`config.mk`:
```
export PLATFORM = asap7
export DESIGN_NAME = rob_commit
export DESIGN_NICKNAME = d
export VERILOG_FILES = /design/src/rtl/rob_commit_pkg.sv /design/src/rtl/rob_commit_ptr_inc.sv /design/src/rtl/rob_commit.sv
export SDC_FILE = /design/constraint.sdc
export NUM_CORES = 1
export LEC_CHECK = 0
export BUFFER_PORTS_ARGS = -buffer_cell BUFx4_ASAP7_75t_R
export CORE_MARGIN = 0.75
export CORE_UTILIZATION = 55
export CORNER = BC
export CTS_CLUSTER_DIAMETER = 5
export DETAILED_ROUTE_END_ITERATION = 7
export PLACE_DENSITY = 0.84
export RECOVER_POWER = 25
export SLEW_MARGIN = 40
export SYNTH_ARGS = -nofsm -noshare
export SYNTH_HDL_FRONTEND = slang
export SYNTH_HIERARCHICAL = 1
export SYNTH_MINIMUM_KEEP_SIZE = 0
export SYNTH_SLANG_ARGS = --single-unit
```
`constraint.sdc`:
```
# times in ps, capacitances in fF
create_clock -name clk -period 310 [get_ports clk]
set_input_delay 15.5 -clock clk [delete_from_list [all_inputs] [get_ports clk]]
set_output_delay 15.5 -clock clk [all_outputs]
set_load 2 [all_outputs]
```
`src/rtl/rob_commit_pkg.sv`:
```
// Shared types and constants for the reorder buffer: tag, word and register
// index widths, plus the reserved zero tag.
package rob_commit_pkg;

   localparam int ROB_IDX_LN = 3;
   localparam int WORD_W     = 32;
   localparam int REG_IDX_W  = 5;

   typedef logic [ROB_IDX_LN-1:0] rob_idx_t;
   typedef logic [WORD_W-1:0]     word_t;
   typedef logic [REG_IDX_W-1:0]  reg_idx_t;

   localparam rob_idx_t ZERO_ROB_IDX  = '0;
   localparam rob_idx_t FIRST_ROB_IDX = rob_idx_t'(1);
   localparam word_t    ZERO_WORD     = '0;

endpackage

```
`src/rtl/rob_commit_ptr_inc.sv`:
```
// Tag pointer increment with wrap: ROB_SIZE-1 goes back to 1, skipping the
// reserved tag 0.
module rob_ptr_inc
   import rob_commit_pkg::*;
#(
   parameter int ROB_SIZE = (1 << ROB_IDX_LN)
) (
   input  logic [ROB_IDX_LN-1:0] ptr_i,
   output logic [ROB_IDX_LN-1:0] ptr_nxt_o
);

   assign ptr_nxt_o = (ptr_i == ROB_IDX_LN'(ROB_SIZE - 1)) ? FIRST_ROB_IDX : ptr_i + 1'b1;

endmodule

```
`src/rtl/rob_commit.sv`:
```
// Reorder buffer: allocates tags, collects CDB results, commits in order and
// raises rollback on a mispredicted branch. Optional macro ROB_WB_BYPASS_EN
// forwards the same-cycle CDB result onto the query ports.
module rob_commit
   import rob_commit_pkg::*;
#(
   parameter int ROB_SIZE = (1 << ROB_IDX_LN)
) (
   input  logic                  clk,
   input  logic                  rst,
   input  logic                  rdy,
   input  logic                  is_ena,
   input  logic [REG_IDX_W-1:0]  is_rd,
   input  logic                  is_br,
   input  logic                  is_pred,
   output logic [ROB_IDX_LN-1:0] is_idx,
   output logic                  full,
   input  logic                  wb_ena,
   input  logic [ROB_IDX_LN-1:0] wb_idx,
   input  logic [WORD_W-1:0]     wb_val,
   input  logic                  wb_taken,
   input  logic [WORD_W-1:0]     wb_tgt,
   input  logic [ROB_IDX_LN-1:0] q_idx1,
   input  logic [ROB_IDX_LN-1:0] q_idx2,
   output logic                  q_rdy1,
   output logic                  q_rdy2,
   output logic [WORD_W-1:0]     q_val1,
   output logic [WORD_W-1:0]     q_val2,
   output logic                  rob_wr_ena,
   output logic [REG_IDX_W-1:0]  rob_wr_rd,
   output logic [WORD_W-1:0]     rob_wr_val,
   output logic [ROB_IDX_LN-1:0] rob_wr_idx,
   output logic                  rb_ena,
   output logic [WORD_W-1:0]     rb_pc
);

   logic [ROB_IDX_LN-1:0] head_q, head_d, tail_q, tail_d, count_q, count_d;
   logic [ROB_IDX_LN-1:0] head_nxt, tail_nxt;
   logic [ROB_SIZE-1:0]   busy_q, ready_q, br_q, pred_q, taken_q;
   logic [REG_IDX_W-1:0]  rd_q  [ROB_SIZE];
   logic [WORD_W-1:0]     val_q [ROB_SIZE];
   logic [WORD_W-1:0]     tgt_q [ROB_SIZE];
   logic                  head_ok, do_commit, do_rb, do_alloc, do_wb;

   rob_ptr_inc #(.ROB_SIZE(ROB_SIZE)) u_head_inc (.ptr_i(head_q), .ptr_nxt_o(head_nxt));
   rob_ptr_inc #(.ROB_SIZE(ROB_SIZE)) u_tail_inc (.ptr_i(tail_q), .ptr_nxt_o(tail_nxt));

   assign full      = (count_q == ROB_IDX_LN'(ROB_SIZE - 1));
   assign is_idx    = tail_q;
   assign head_ok   = busy_q[head_q] & ready_q[head_q];
   assign do_commit = head_ok & rdy;
   assign do_rb     = do_commit & br_q[head_q] & (taken_q[head_q] ^ pred_q[head_q]);
   // A rollback flushes everything, so same-cycle allocation and writeback are dropped.
   assign do_alloc  = is_ena & ~full & rdy & ~do_rb;
   assign do_wb     = wb_ena & rdy & ~do_rb & (wb_idx != ZERO_ROB_IDX) & busy_q[wb_idx];

   assign rob_wr_ena = do_commit;
   assign rob_wr_rd  = do_commit ? rd_q[head_q]  : '0;
   assign rob_wr_val = do_commit ? val_q[head_q] : ZERO_WORD;
   assign rob_wr_idx = do_commit ? head_q        : ZERO_ROB_IDX;
   assign rb_ena     = do_rb;
   assign rb_pc      = do_rb ? tgt_q[head_q] : ZERO_WORD;

   always_comb begin
      head_d  = head_q;
      tail_d  = tail_q;
      count_d = count_q;
      if (do_rb) begin
         head_d  = FIRST_ROB_IDX;
         tail_d  = FIRST_ROB_IDX;
         count_d = '0;
      end else begin
         if (do_commit) head_d = head_nxt;
         if (do_alloc)  tail_d = tail_nxt;
         case ({do_alloc, do_commit})
            2'b10:   count_d = count_q + 1'b1;
            2'b01:   count_d = count_q - 1'b1;
            default: count_d = count_q;
         endcase
      end
   end

   always_ff @(posedge clk) begin
      if (rst) begin
         head_q  <= FIRST_ROB_IDX;
         tail_q  <= FIRST_ROB_IDX;
         count_q <= '0;
         busy_q  <= '0;
         ready_q <= '0;
         br_q    <= '0;
         pred_q  <= '0;
         taken_q <= '0;
         for (int i = 0; i < ROB_SIZE; i++) begin
            rd_q[i]  <= '0;
            val_q[i] <= ZERO_WORD;
            tgt_q[i] <= ZERO_WORD;
         end
      end else begin
         head_q  <= head_d;
         tail_q  <= tail_d;
         count_q <= count_d;
         if (do_rb) begin
            busy_q  <= '0;
            ready_q <= '0;
         end else begin
            if (do_wb) begin
               ready_q[wb_idx] <= 1'b1;
               val_q[wb_idx]   <= wb_val;
               taken_q[wb_idx] <= wb_taken;
               tgt_q[wb_idx]   <= wb_tgt;
            end
            // Freeing the head comes after the writeback so a stray late result cannot revive it.
            if (do_commit) begin
               busy_q[head_q]  <= 1'b0;
               ready_q[head_q] <= 1'b0;
            end
            if (do_alloc) begin
               busy_q[tail_q]  <= 1'b1;
               ready_q[tail_q] <= 1'b0;
               rd_q[tail_q]    <= is_rd;
               br_q[tail_q]    <= is_br;
               pred_q[tail_q]  <= is_pred;
            end
         end
      end
   end

   always_comb begin
      q_rdy1 = busy_q[q_idx1] & ready_q[q_idx1];
      q_val1 = val_q[q_idx1];
      q_rdy2 = busy_q[q_idx2] & ready_q[q_idx2];
      q_val2 = val_q[q_idx2];
`ifdef ROB_WB_BYPASS_EN
      if (wb_ena && (wb_idx == q_idx1) && (q_idx1 != ZERO_ROB_IDX) && busy_q[q_idx1]) begin
         q_rdy1 = 1'b1;
         q_val1 = wb_val;
      end
      if (wb_ena && (wb_idx == q_idx2) && (q_idx2 != ZERO_ROB_IDX) && busy_q[q_idx2]) begin
         q_rdy2 = 1'b1;
         q_val2 = wb_val;
      end
`endif
   end

endmodule
```
==> impl_metrics.env, run 1 <==
export IMPL_numCtsBuffers=73
export IMPL_timing_final_ws_setup_ps=-52.0
export IMPL_setup_viol=548
export IMPL_yosys_warnings=34
export IMPL_drive_gt1_share_pct=41.7
export IMPL_num_rows=109
export IMPL_ctsRootBufferMaster="BUFx8"
export IMPL_dpl_cell_area_um2=498
export IMPL_cp_end_kind="output port"
export IMPL_synthDistinctLibCells=36
export IMPL_synth_area_leaders="DFFHQNx1 32%, OA211x2 17%, AO21x1 9.6%"
export IMPL_n_antenna_cell=0
export IMPL_max_freq_mhz=2760
export IMPL_dr_pass1_iters=5
export IMPL_via_count=45700
export IMPL_clk_pin_slew_ps=10
export IMPL_clk_latency_ps=77
export IMPL_worst_pin_slew_ps=244
export IMPL_relSlewSlack_pct=23.7
export IMPL_gp_congestion=0.607
export IMPL_critPathMaxFanout=6
export IMPL_slowest_delay_ps=45
export IMPL_cts_tree="built"
export IMPL_grt_overflow_total=0
export IMPL_io_buffers=229
export IMPL_cap_violations=0
export IMPL_avgSynthCellArea_um2=0.117
export IMPL_drv_slew=0
export IMPL_grt_usage_pct=17.6
export IMPL_synth_nets=4244
export IMPL_netlist_area_um2=486
export IMPL_outcome="finished, violations left"
export IMPL_wire_per_inst_um=3.19
export IMPL_ir_worst_vdd_mv=7.39
export IMPL_cts_sinks=539
export IMPL_drcViolationCount=0
export IMPL_cellLeakagePower_nw=433
export IMPL_design_core_area_um2=874
export IMPL_ys_ff_latch=539
export IMPL_fin_crit_ps=362
export IMPL_m3WireLength_um=7900
export IMPL_hold_class="in2reg"
export IMPL_io_pins=230
export IMPL_grt_max_degree=210
export IMPL_wl_um=15700
export IMPL_yosysTopAreaCell="DFFHQNx1"
export IMPL_syn_to_final_growth_pct=19.6
export IMPL_p_per_area_nw_per_um2=13200
export IMPL_required_ps=295
export IMPL_dieArea_um2=974
export IMPL_wl_m2_um=4190
export IMPL_critical_path_top_delay_family="compound AO/OA/AOI/OAI gates"
export IMPL_rsz0062_at_grt="true"
export IMPL_finalNonFillerCells=4918
export IMPL_netlist_instances=4158
export IMPL_highest_layer="M7"
export IMPL_fin_worst_skew_ps=9.03
export IMPL_yosysTopAreaCellShare_pct=32.4
export IMPL_fin_crit_sh_pct=117
export IMPL_grt_pass1_vias=39200
export IMPL_final_util_pct=66.5
export IMPL_slowest_stage="DFFHQNx2"
export IMPL_wl_m4_um=2970
export IMPL_h_tree_depth=3
export IMPL_path_common_cell="BUFx6f"
export IMPL_hold_violations=0
export IMPL_die_x_um=31.2
export IMPL_power_mw=7.66
export IMPL_place_inst=4330
export IMPL_crit_buf_inv=5
export IMPL_finish_net_count=4671
export IMPL_final_cell_area_um2=581
export IMPL_vias_per_cell=9.30
export IMPL_ant_nets=0
export IMPL_cp_arrival_ps=347
export IMPL_failed_checks="negative setup slack"
export IMPL_die_y_um=31.2
export IMPL_path_cells="BUFx6f, BUFx12f, NOR2x1, AO21x1, AO32x1, OAI21x1, NOR3x2, NAND2x2, INVx4, BUFx6f, OA211x2, BUFx6f"
export IMPL_synth_seq_area_share_pct=32.4
export IMPL_hpwl_um=8340
export IMPL_critPathLaunchType="register"
export IMPL_tns_ps=-7926
export IMPL_initial_utilization_pct=55.6
export IMPL_n_fill_cell=3974
export IMPL_drt_iter0_drc=1671
export IMPL_grt_pass1_wl_um=21700
export IMPL_path_class="reg2out"
export IMPL_clk_path_buf_depth=3
[cells in the final DEF, fill, tap and decap left out, types with 68 or more instances in the layout]
master,instances
AO21x1,525
OA211x2,721
BUFx6f,163
BUFx4,165
NAND2x1,310
AND2x2,113
BUFx3,109
OR3x1,131
NOR2x1,157
AO32x1,180
OR4x1,204
INVx1,493
DFFHQNx1,533
BUFx16f,68
BUFx2,345
OA21x2,89
[report_power, final]
part | switching, mW | internal [mW]
logic | 0.421 | 0.358
registers | 0.0219 | 2.67
clock network | 1.52 | 2.66
[metal layers]
metal,vias up,track usage [%]
M2,23700,38.5
M4,687,4.74
M5,25,4.68
M7,-,0.160
M3,5473,37.3
M1,15900,-
M6,4,0.0194
[state kept, by name, summed over array words and instances (netlist names), 7 cells and up, named ones only]
signal and cells:
busy_q 8, taken_q 7, val_q 224, pred_q 8, rd_q 40, tgt_q 224, ready_q 8, br_q 8
[what timing repair did]
action | CTS | global route
pin swaps | 70 | 46
setup endpoints to repair | 71 | 286
endpoints found under the hold margin | 522 | 1
cloned | 13 | 35
resized for setup | 182 | 158
setup buffers | 18 | 53
hold buffers | 334 | 1
[worst paths after layout]
| check | from | depth (start not counted) | slack, ps | endpoint |
|---|---|---|---|---|
| worst max-delay path | head_q[0] | 12 | -52 | rb_pc[30] |
| worst min register to register | tgt_q[7][2] | 2 | 46 | tgt_q[7][2] |
| worst min-delay path | rst | 5 | 2 | tgt_q[5][10] |
| worst max register to register | head_q[0] | 15 | -25 | val_q[3][14] |
[per-stage QoR]
stage	setup slack, ps	hold slack [ps]
2_1_floorplan	33.1	18.1
3_3_place_gp	6.62	39.9
3_5_place_dp	8.08	40.0
4_1_cts	-41.2	0.0687
5_1_grt	-58.2	1.52
6_report	-52.0	1.83
[cell families after synthesis]
logic type	share of synthesized area (%)
AOI/OAI and AO/OA	37.0
xor gates and xnor gates	0.270
buffers and inverters	12.1
DFF	32.4
and+or+nand+nor	18.3
[worst reg2reg max path: cells and delay by family (launching register included)]
kind,cells,stage delay (ps)
compound gates,5,130
buf+inv,8,127
flops,1,45
simple gates,2,27
[final cells by class]
| cell class | count | area (um2) | area share, % |
|---|---|---|---|
| well taps | 273 | 7.96 | 1.37 |
| clock buffers | 99 | 28.1 | 4.83 |
| repair buffers | 833 | 87.1 | 15.0 |
| flip-flops and latches | 539 | 157 | 27.1 |
| inverters | 502 | 22.2 | 3.82 |
| multi-input cells | 2636 | 271 | 46.6 |
| clock inverters | 36 | 7.68 | 1.32 |
[cells in the mapped netlist]
cell	number
AND2x2	114
AND3x1	23
AND4x1	13
AND5x1	1
AO21x1	532
AO221x1	17
AO32x1	180
AOI211x1	3
AOI21x1	16
AOI221x1	7
AOI22x1	1
BUFx2	444
BUFx3	21
BUFx4f	1
BUFx6f	16
DFFHQNx1	539
INVx1	498
INVx2	4
NAND2x1	315
NAND2x2	3
NAND3x1	2
NOR2x1	157
NOR3x1	2
NOR3x2	1
OA211x2	721
OA21x2	89
OA22x2	1
OAI21x1	21
OAI22x1	67
OR2x2	2
OR3x1	133
OR4x1	204
OR5x1	2
XNOR2x1	2
XNOR2x2	3
XOR2x2	3
No activity file was read; power rests on OpenSTA's default activity.
==> run 2, diff against run 1 <==
==> constraint.sdc (replaced) <==
# times in ps, capacitances in fF
create_clock -name clk -period 387 [get_ports clk]
set_input_delay 19.35 -clock clk [delete_from_list [all_inputs] [get_ports clk]]
set_output_delay 19.35 -clock clk [all_outputs]
set_load 2 [all_outputs]
==> impl_metrics.env, run 2 (synthesis results as in run 1) <==
export IMPL_critical_path_top_delay_family="compound AO/OA/AOI/OAI gates"
export IMPL_final_util_pct=64.3
export IMPL_clk_path_buf_depth=3
export IMPL_cellLeakagePower_nw=397
export IMPL_syn_to_final_growth_pct=15.8
export IMPL_ant_nets=0
export IMPL_crit_buf_inv=3
export IMPL_dp_slack_ps=21.9
export IMPL_dr_pass1_iters=5
export IMPL_path_cells="BUFx4, AND2x2, AO21x1, OAI22x1, OAI21x1, BUFx3, OR3x2, BUFx3, OA211x2, AO21x1"
export IMPL_p_per_area_nw_per_um2=11800
export IMPL_grt_pass1_wl_um=21700
export IMPL_cts_sinks=539
export IMPL_worst_pin_slew_ps=306
export IMPL_grt_pass1_vias=38700
export IMPL_place_inst=4269
export IMPL_cts_tree="built"
export IMPL_io_pins=230
export IMPL_design_core_area_um2=874
export IMPL_die_x_um=31.2
export IMPL_cp_arrival_ps=466
export IMPL_ctsRootBufferMaster="BUFx8"
export IMPL_outcome="finished, violations left"
export IMPL_slowest_stage="OA211x2"
export IMPL_vias_per_cell=9.27
export IMPL_power_frac_comb_pct=9.1
export IMPL_grt_max_degree=158
export IMPL_relSlewSlack_pct=4.43
export IMPL_ir_worst_vdd_mv=6.36
export IMPL_rsz0062_at_grt="false"
export IMPL_wl_um=14900
export IMPL_io_buffers=229
export IMPL_gp_congestion=0.592
export IMPL_max_freq_mhz=2520
export IMPL_final_cell_area_um2=562
export IMPL_cp_end_kind="register"
export IMPL_layout_common_cells="721 x OA211x2, 534 x DFFHQNx1, 529 x AO21x1"
export IMPL_drt_iter0_drc=1593
export IMPL_numCtsBuffers=84
export IMPL_p_sw_mw=1.67
export IMPL_grt_usage_pct=17.5
export IMPL_drcViolationCount=0
export IMPL_reg_top3="tgt_q (224), val_q (224), rd_q (40)"
export IMPL_cap_violations=0
export IMPL_slowest_delay_ps=60
export IMPL_clk_pin_slew_ps=9
export IMPL_num_rows=109
export IMPL_clk_latency_ps=84
export IMPL_drive_gt1_share_pct=40.1
export IMPL_dpl_cell_area_um2=491
export IMPL_die_y_um=31.2
export IMPL_h_tree_depth=3
export IMPL_p_clk_share_pct=58.4
export IMPL_hold_violations=0
export IMPL_n_antenna_cell=0
export IMPL_rrSetupSlack_ps=-9
export IMPL_hpwl_um=8000
export IMPL_timing_final_ws_setup_ps=-9.26
export IMPL_seqPwrFrac_pct=32.5
export IMPL_wire_per_inst_um=3.09
export IMPL_setup_viol=19
export IMPL_initial_utilization_pct=55.6
export IMPL_finalNonFillerCells=4805
export IMPL_required_ps=457
export IMPL_finish_net_count=4547
export IMPL_fin_crit_ps=396
export IMPL_dieArea_um2=974
export IMPL_hold_class="in2reg"
export IMPL_fin_crit_sh_pct=102
export IMPL_critPathMaxFanout=93
export IMPL_final_common_cell="OA211x2"
export IMPL_failed_checks="negative setup slack"
export IMPL_power_mw=6.66
export IMPL_drv_slew=0
export IMPL_fin_worst_skew_ps=13.0
export IMPL_internal_power_mw=4.99
export IMPL_swShare_pct=25.1
export IMPL_via_count=44500
export IMPL_path_class="reg2reg"
export IMPL_grt_overflow_total=0
export IMPL_critPathLaunchType="register"
run 2: changes by cell type in the layout (fill, tap and decap cells not counted), moves of 12 or more:
| cell | before | now |
|---|---|---|
| BUFx16f | 68 | 82 |
| BUFx4f | 22 | 10 |
| BUFx3 | 109 | 50 |
| BUFx12f | 34 | 0 |
| BUFx4 | 165 | 228 |
| BUFx2 | 345 | 384 |
| BUFx6f | 163 | 31 |
run 2: area by class of cell:
| class | count | area (um2) |
|---|---|---|
| fillers | 4110 | 312 |
| flip-flops and latches | 539 | 157 |
| inverters | 502 | 22.2 |
| multi-input cells | 2635 | 270 |
| repair buffers | 698 | 62.4 |
| clock buffers | 116 | 33.4 |
| well taps | 273 | 7.96 |
| clock inverters | 41 | 8.68 |
| repair inverters | 1 | 0.0875 |
run 2: per-layer routing:
metal	part of all wire [%]	wire (um)	vias up	track usage [%]
M7	0	0	-	0
M6	0.040	6	0	0
M5	3.9	579	11	4.27
M4	19	2780	616	5.18
M3	49	7270	5053	36.3
M2	28	4210	23200	39.4
M1	-	-	15600	-
run 2: worst reg2reg max path, stage delays in order (launching register included):
cell and delay, ps:
DFFHQNx1 47, BUFx4 32, AND2x2 18, AO21x1 18, OAI22x1 15, OAI21x1 16, BUFx3 24, OR3x2 30
BUFx3 46, OA211x2 123, AO21x1 17
run 2: repair_timing:
action | 4_1_cts | 5_1_grt
setup endpoints to repair | 71 | 50
setup buffers | 5 | 5
hold endpoints to repair | 515 | 0
pin swaps | 3 | 14
hold buffers | 358 | 0
cloned | 0 | 4
resized for setup | 6 | 9
run 2: worst paths after layout:
path,start,cells after the start,end
worst max-delay path,head_q[0],10,val_q[1][13]
worst min-delay path,wb_val[7],5,val_q[3][7]
worst max register to register,head_q[0],10,val_q[1][13]
worst min register to register,br_q[0],1,br_q[0]
run 2: metrics by stage:
stage,setup TNS [ps],hold WS [ps]
2_1_floorplan,0,22.0
3_3_place_gp,0,43.4
3_5_place_dp,0,42.9
4_1_cts,0,0.328
5_1_grt,0,0.301
6_report,-120,3.75
run 2: power by group through the flow:
stage	clock, mW	sequential (mW)	combinational, mW
floorplan	0	2.21	0.383
global placement	0	2.22	0.508
CTS	3.87	2.16	0.581
finish	3.89	2.16	0.604
detailed placement	0	2.22	0.511
global route	3.96	2.16	0.617
==> run 3, diff against run 2 <==
--- a/config.mk
+++ b/config.mk
@@ -13,6 +13,7 @@
 export DETAILED_ROUTE_END_ITERATION = 7
 export PLACE_DENSITY = 0.84
 export RECOVER_POWER = 25
+export SETUP_SLACK_MARGIN = 5.0
 export SLEW_MARGIN = 40
 export SYNTH_ARGS = -nofsm -noshare
 export SYNTH_HDL_FRONTEND = slang
==> impl_metrics.env, run 3 (synthesis results as in run 1) <==
export IMPL_clk_pin_slew_ps=9
export IMPL_syn_to_final_growth_pct=15.9
export IMPL_grt_usage_pct=17.5
export IMPL_hold_class="in2reg"
export IMPL_initial_utilization_pct=55.6
export IMPL_die_x_um=31.2
export IMPL_drive_gt1_share_pct=40.1
export IMPL_wire_per_inst_um=3.10
export IMPL_clk_latency_ps=83
export IMPL_m3WireLength_um=7300
export IMPL_io_pins=230
export IMPL_ant_nets=0
export IMPL_worst_pin_slew_ps=313
export IMPL_clk_path_buf_depth=3
export IMPL_drv_slew=0
export IMPL_critPathLaunchType="register"
export IMPL_drcViolationCount=0
export IMPL_fin_crit_sh_pct=98.5
export IMPL_fin_crit_ps=381
export IMPL_n_fill_cell=4105
export IMPL_grt_pass1_vias=38700
export IMPL_cts_tree="built"
export IMPL_relSlewSlack_pct=2.22
export IMPL_multi_input_area_um2=270
export IMPL_critPathMaxFanout=38
export IMPL_drt_iter0_drc=1603
export IMPL_ctsRootBufferMaster="BUFx8"
export IMPL_max_freq_mhz=2620
export IMPL_fin_worst_skew_ps=13.0
export IMPL_cp_arrival_ps=455
export IMPL_hold_violations=0
export IMPL_register_area_um2=157
export IMPL_setup_viol=0
export IMPL_rsz0062_at_grt="false"
export IMPL_power_mw=6.66
export IMPL_h_tree_depth=3
export IMPL_cts_sinks=539
export IMPL_n_antenna_cell=0
export IMPL_cellLeakagePower_nw=397
export IMPL_hpwl_um=8000
export IMPL_wl_um=14900
export IMPL_die_y_um=31.2
export IMPL_finish_net_count=4548
export IMPL_vias_per_cell=9.27
export IMPL_gp_congestion=0.592
export IMPL_final_common_cell="OA211x2"
export IMPL_cap_violations=0
export IMPL_grt_pass1_wl_um=21700
export IMPL_path_class="reg2reg"
export IMPL_layout_common_cells="721 x OA211x2, 534 x DFFHQNx1, 530 x AO21x1"
export IMPL_grt_max_degree=158
export IMPL_outcome="completed"
export IMPL_tns_ps=0
export IMPL_design_core_area_um2=874
export IMPL_p_per_area_nw_per_um2=11800
export IMPL_reg_top3="tgt_q (224), val_q (224), rd_q (40)"
export IMPL_via_count=44600
export IMPL_ir_worst_vdd_mv=6.35
export IMPL_dieArea_um2=974
export IMPL_grt_overflow_total=0
export IMPL_num_rows=109
export IMPL_cp_end_kind="register"
export IMPL_io_buffers=229
export IMPL_wl_m4_um=2830
export IMPL_wl_m2_um=4170
export IMPL_numCtsBuffers=84
export IMPL_dr_pass1_iters=5
export IMPL_required_ps=460
run 3: cell count changes in the layout (fill, tap and decap cells not counted), sizes merged:
cell	change
AND2	+1
run 3: report_power, final:
group / internal, mW / total (mW) / leakage [nW] / switching, mW
logic: 0.275 / 0.605 / 270 / 0.329
clock network: 2.57 / 3.89 / 38.0 / 1.32
registers: 2.14 / 2.16 / 89.0 / 0.0184
run 3: cell type report:
cell class / count / share of cell area [%]
timing repair inverter: 1 / 0.0155
tap: 273 / 1.41
clock inverter: 41 / 1.54
inverter: 502 / 3.94
sequential: 539 / 28.0
multi-input combinational: 2636 / 48.1
timing repair buffer: 698 / 11.1
clock buffer: 116 / 5.94
run 3: worst max-delay path, cell delays in order, from the launching register on:
cell and delay [ps]:
DFFHQNx1 48, BUFx10 24, NAND2x1 6, OA211x2 27, AO21x1 22, AOI21x1 27
NOR3x2 18, BUFx2 33, BUFx2 57, AO21x1 48, AO32x1 31, BUFx2 14
run 3: metrics by stage:
stage	setup slack [ps]	util, %	instances	hold slack, ps	area (um2)
floorplan	110	-	4158	22.0	486
global placement	29.7	56.2	4269	43.4	491
detailed placement	21.9	56.2	4269	42.9	491
CTS	7.84	64.1	4789	0.328	560
global route	2.74	64.4	4806	0.301	563
finish	5.63	64.4	4806	3.96	563
run 3: per-layer routing:
metal / GRT usage (%) / vias to the layer above / part of all wire (%)
M6: 0 / 0 / 0.027
M7: 0 / - / 0
M4: 5.18 / 605 / 19
M1: - / 15600 / -
M3: 36.3 / 5200 / 49
M5: 4.27 / 8 / 3.8
M2: 39.4 / 23100 / 28
run 3: worst paths after layout:
| path | startpoint | end | slack (ps) | cells after the start |
|---|---|---|---|---|
| setup / recovery | head_q[0] | pred_q[3] | 6 | 11 |
| hold / removal | wb_val[7] | val_q[3][7] | 4 | 5 |
| setup reg to reg | head_q[0] | pred_q[3] | 6 | 11 |
| hold reg to reg | br_q[0] | br_q[0] | 44 | 1 |
run 3: repair_timing:
action / CTS / global route
setup buffers: 5 / 5
gates resized for setup: 6 / 10
setup endpoints to repair: 71 / 61
pin swaps: 3 / 15
hold endpoints to repair: 515 / 0
gates cloned: 0 / 5
hold buffers: 358 / 0
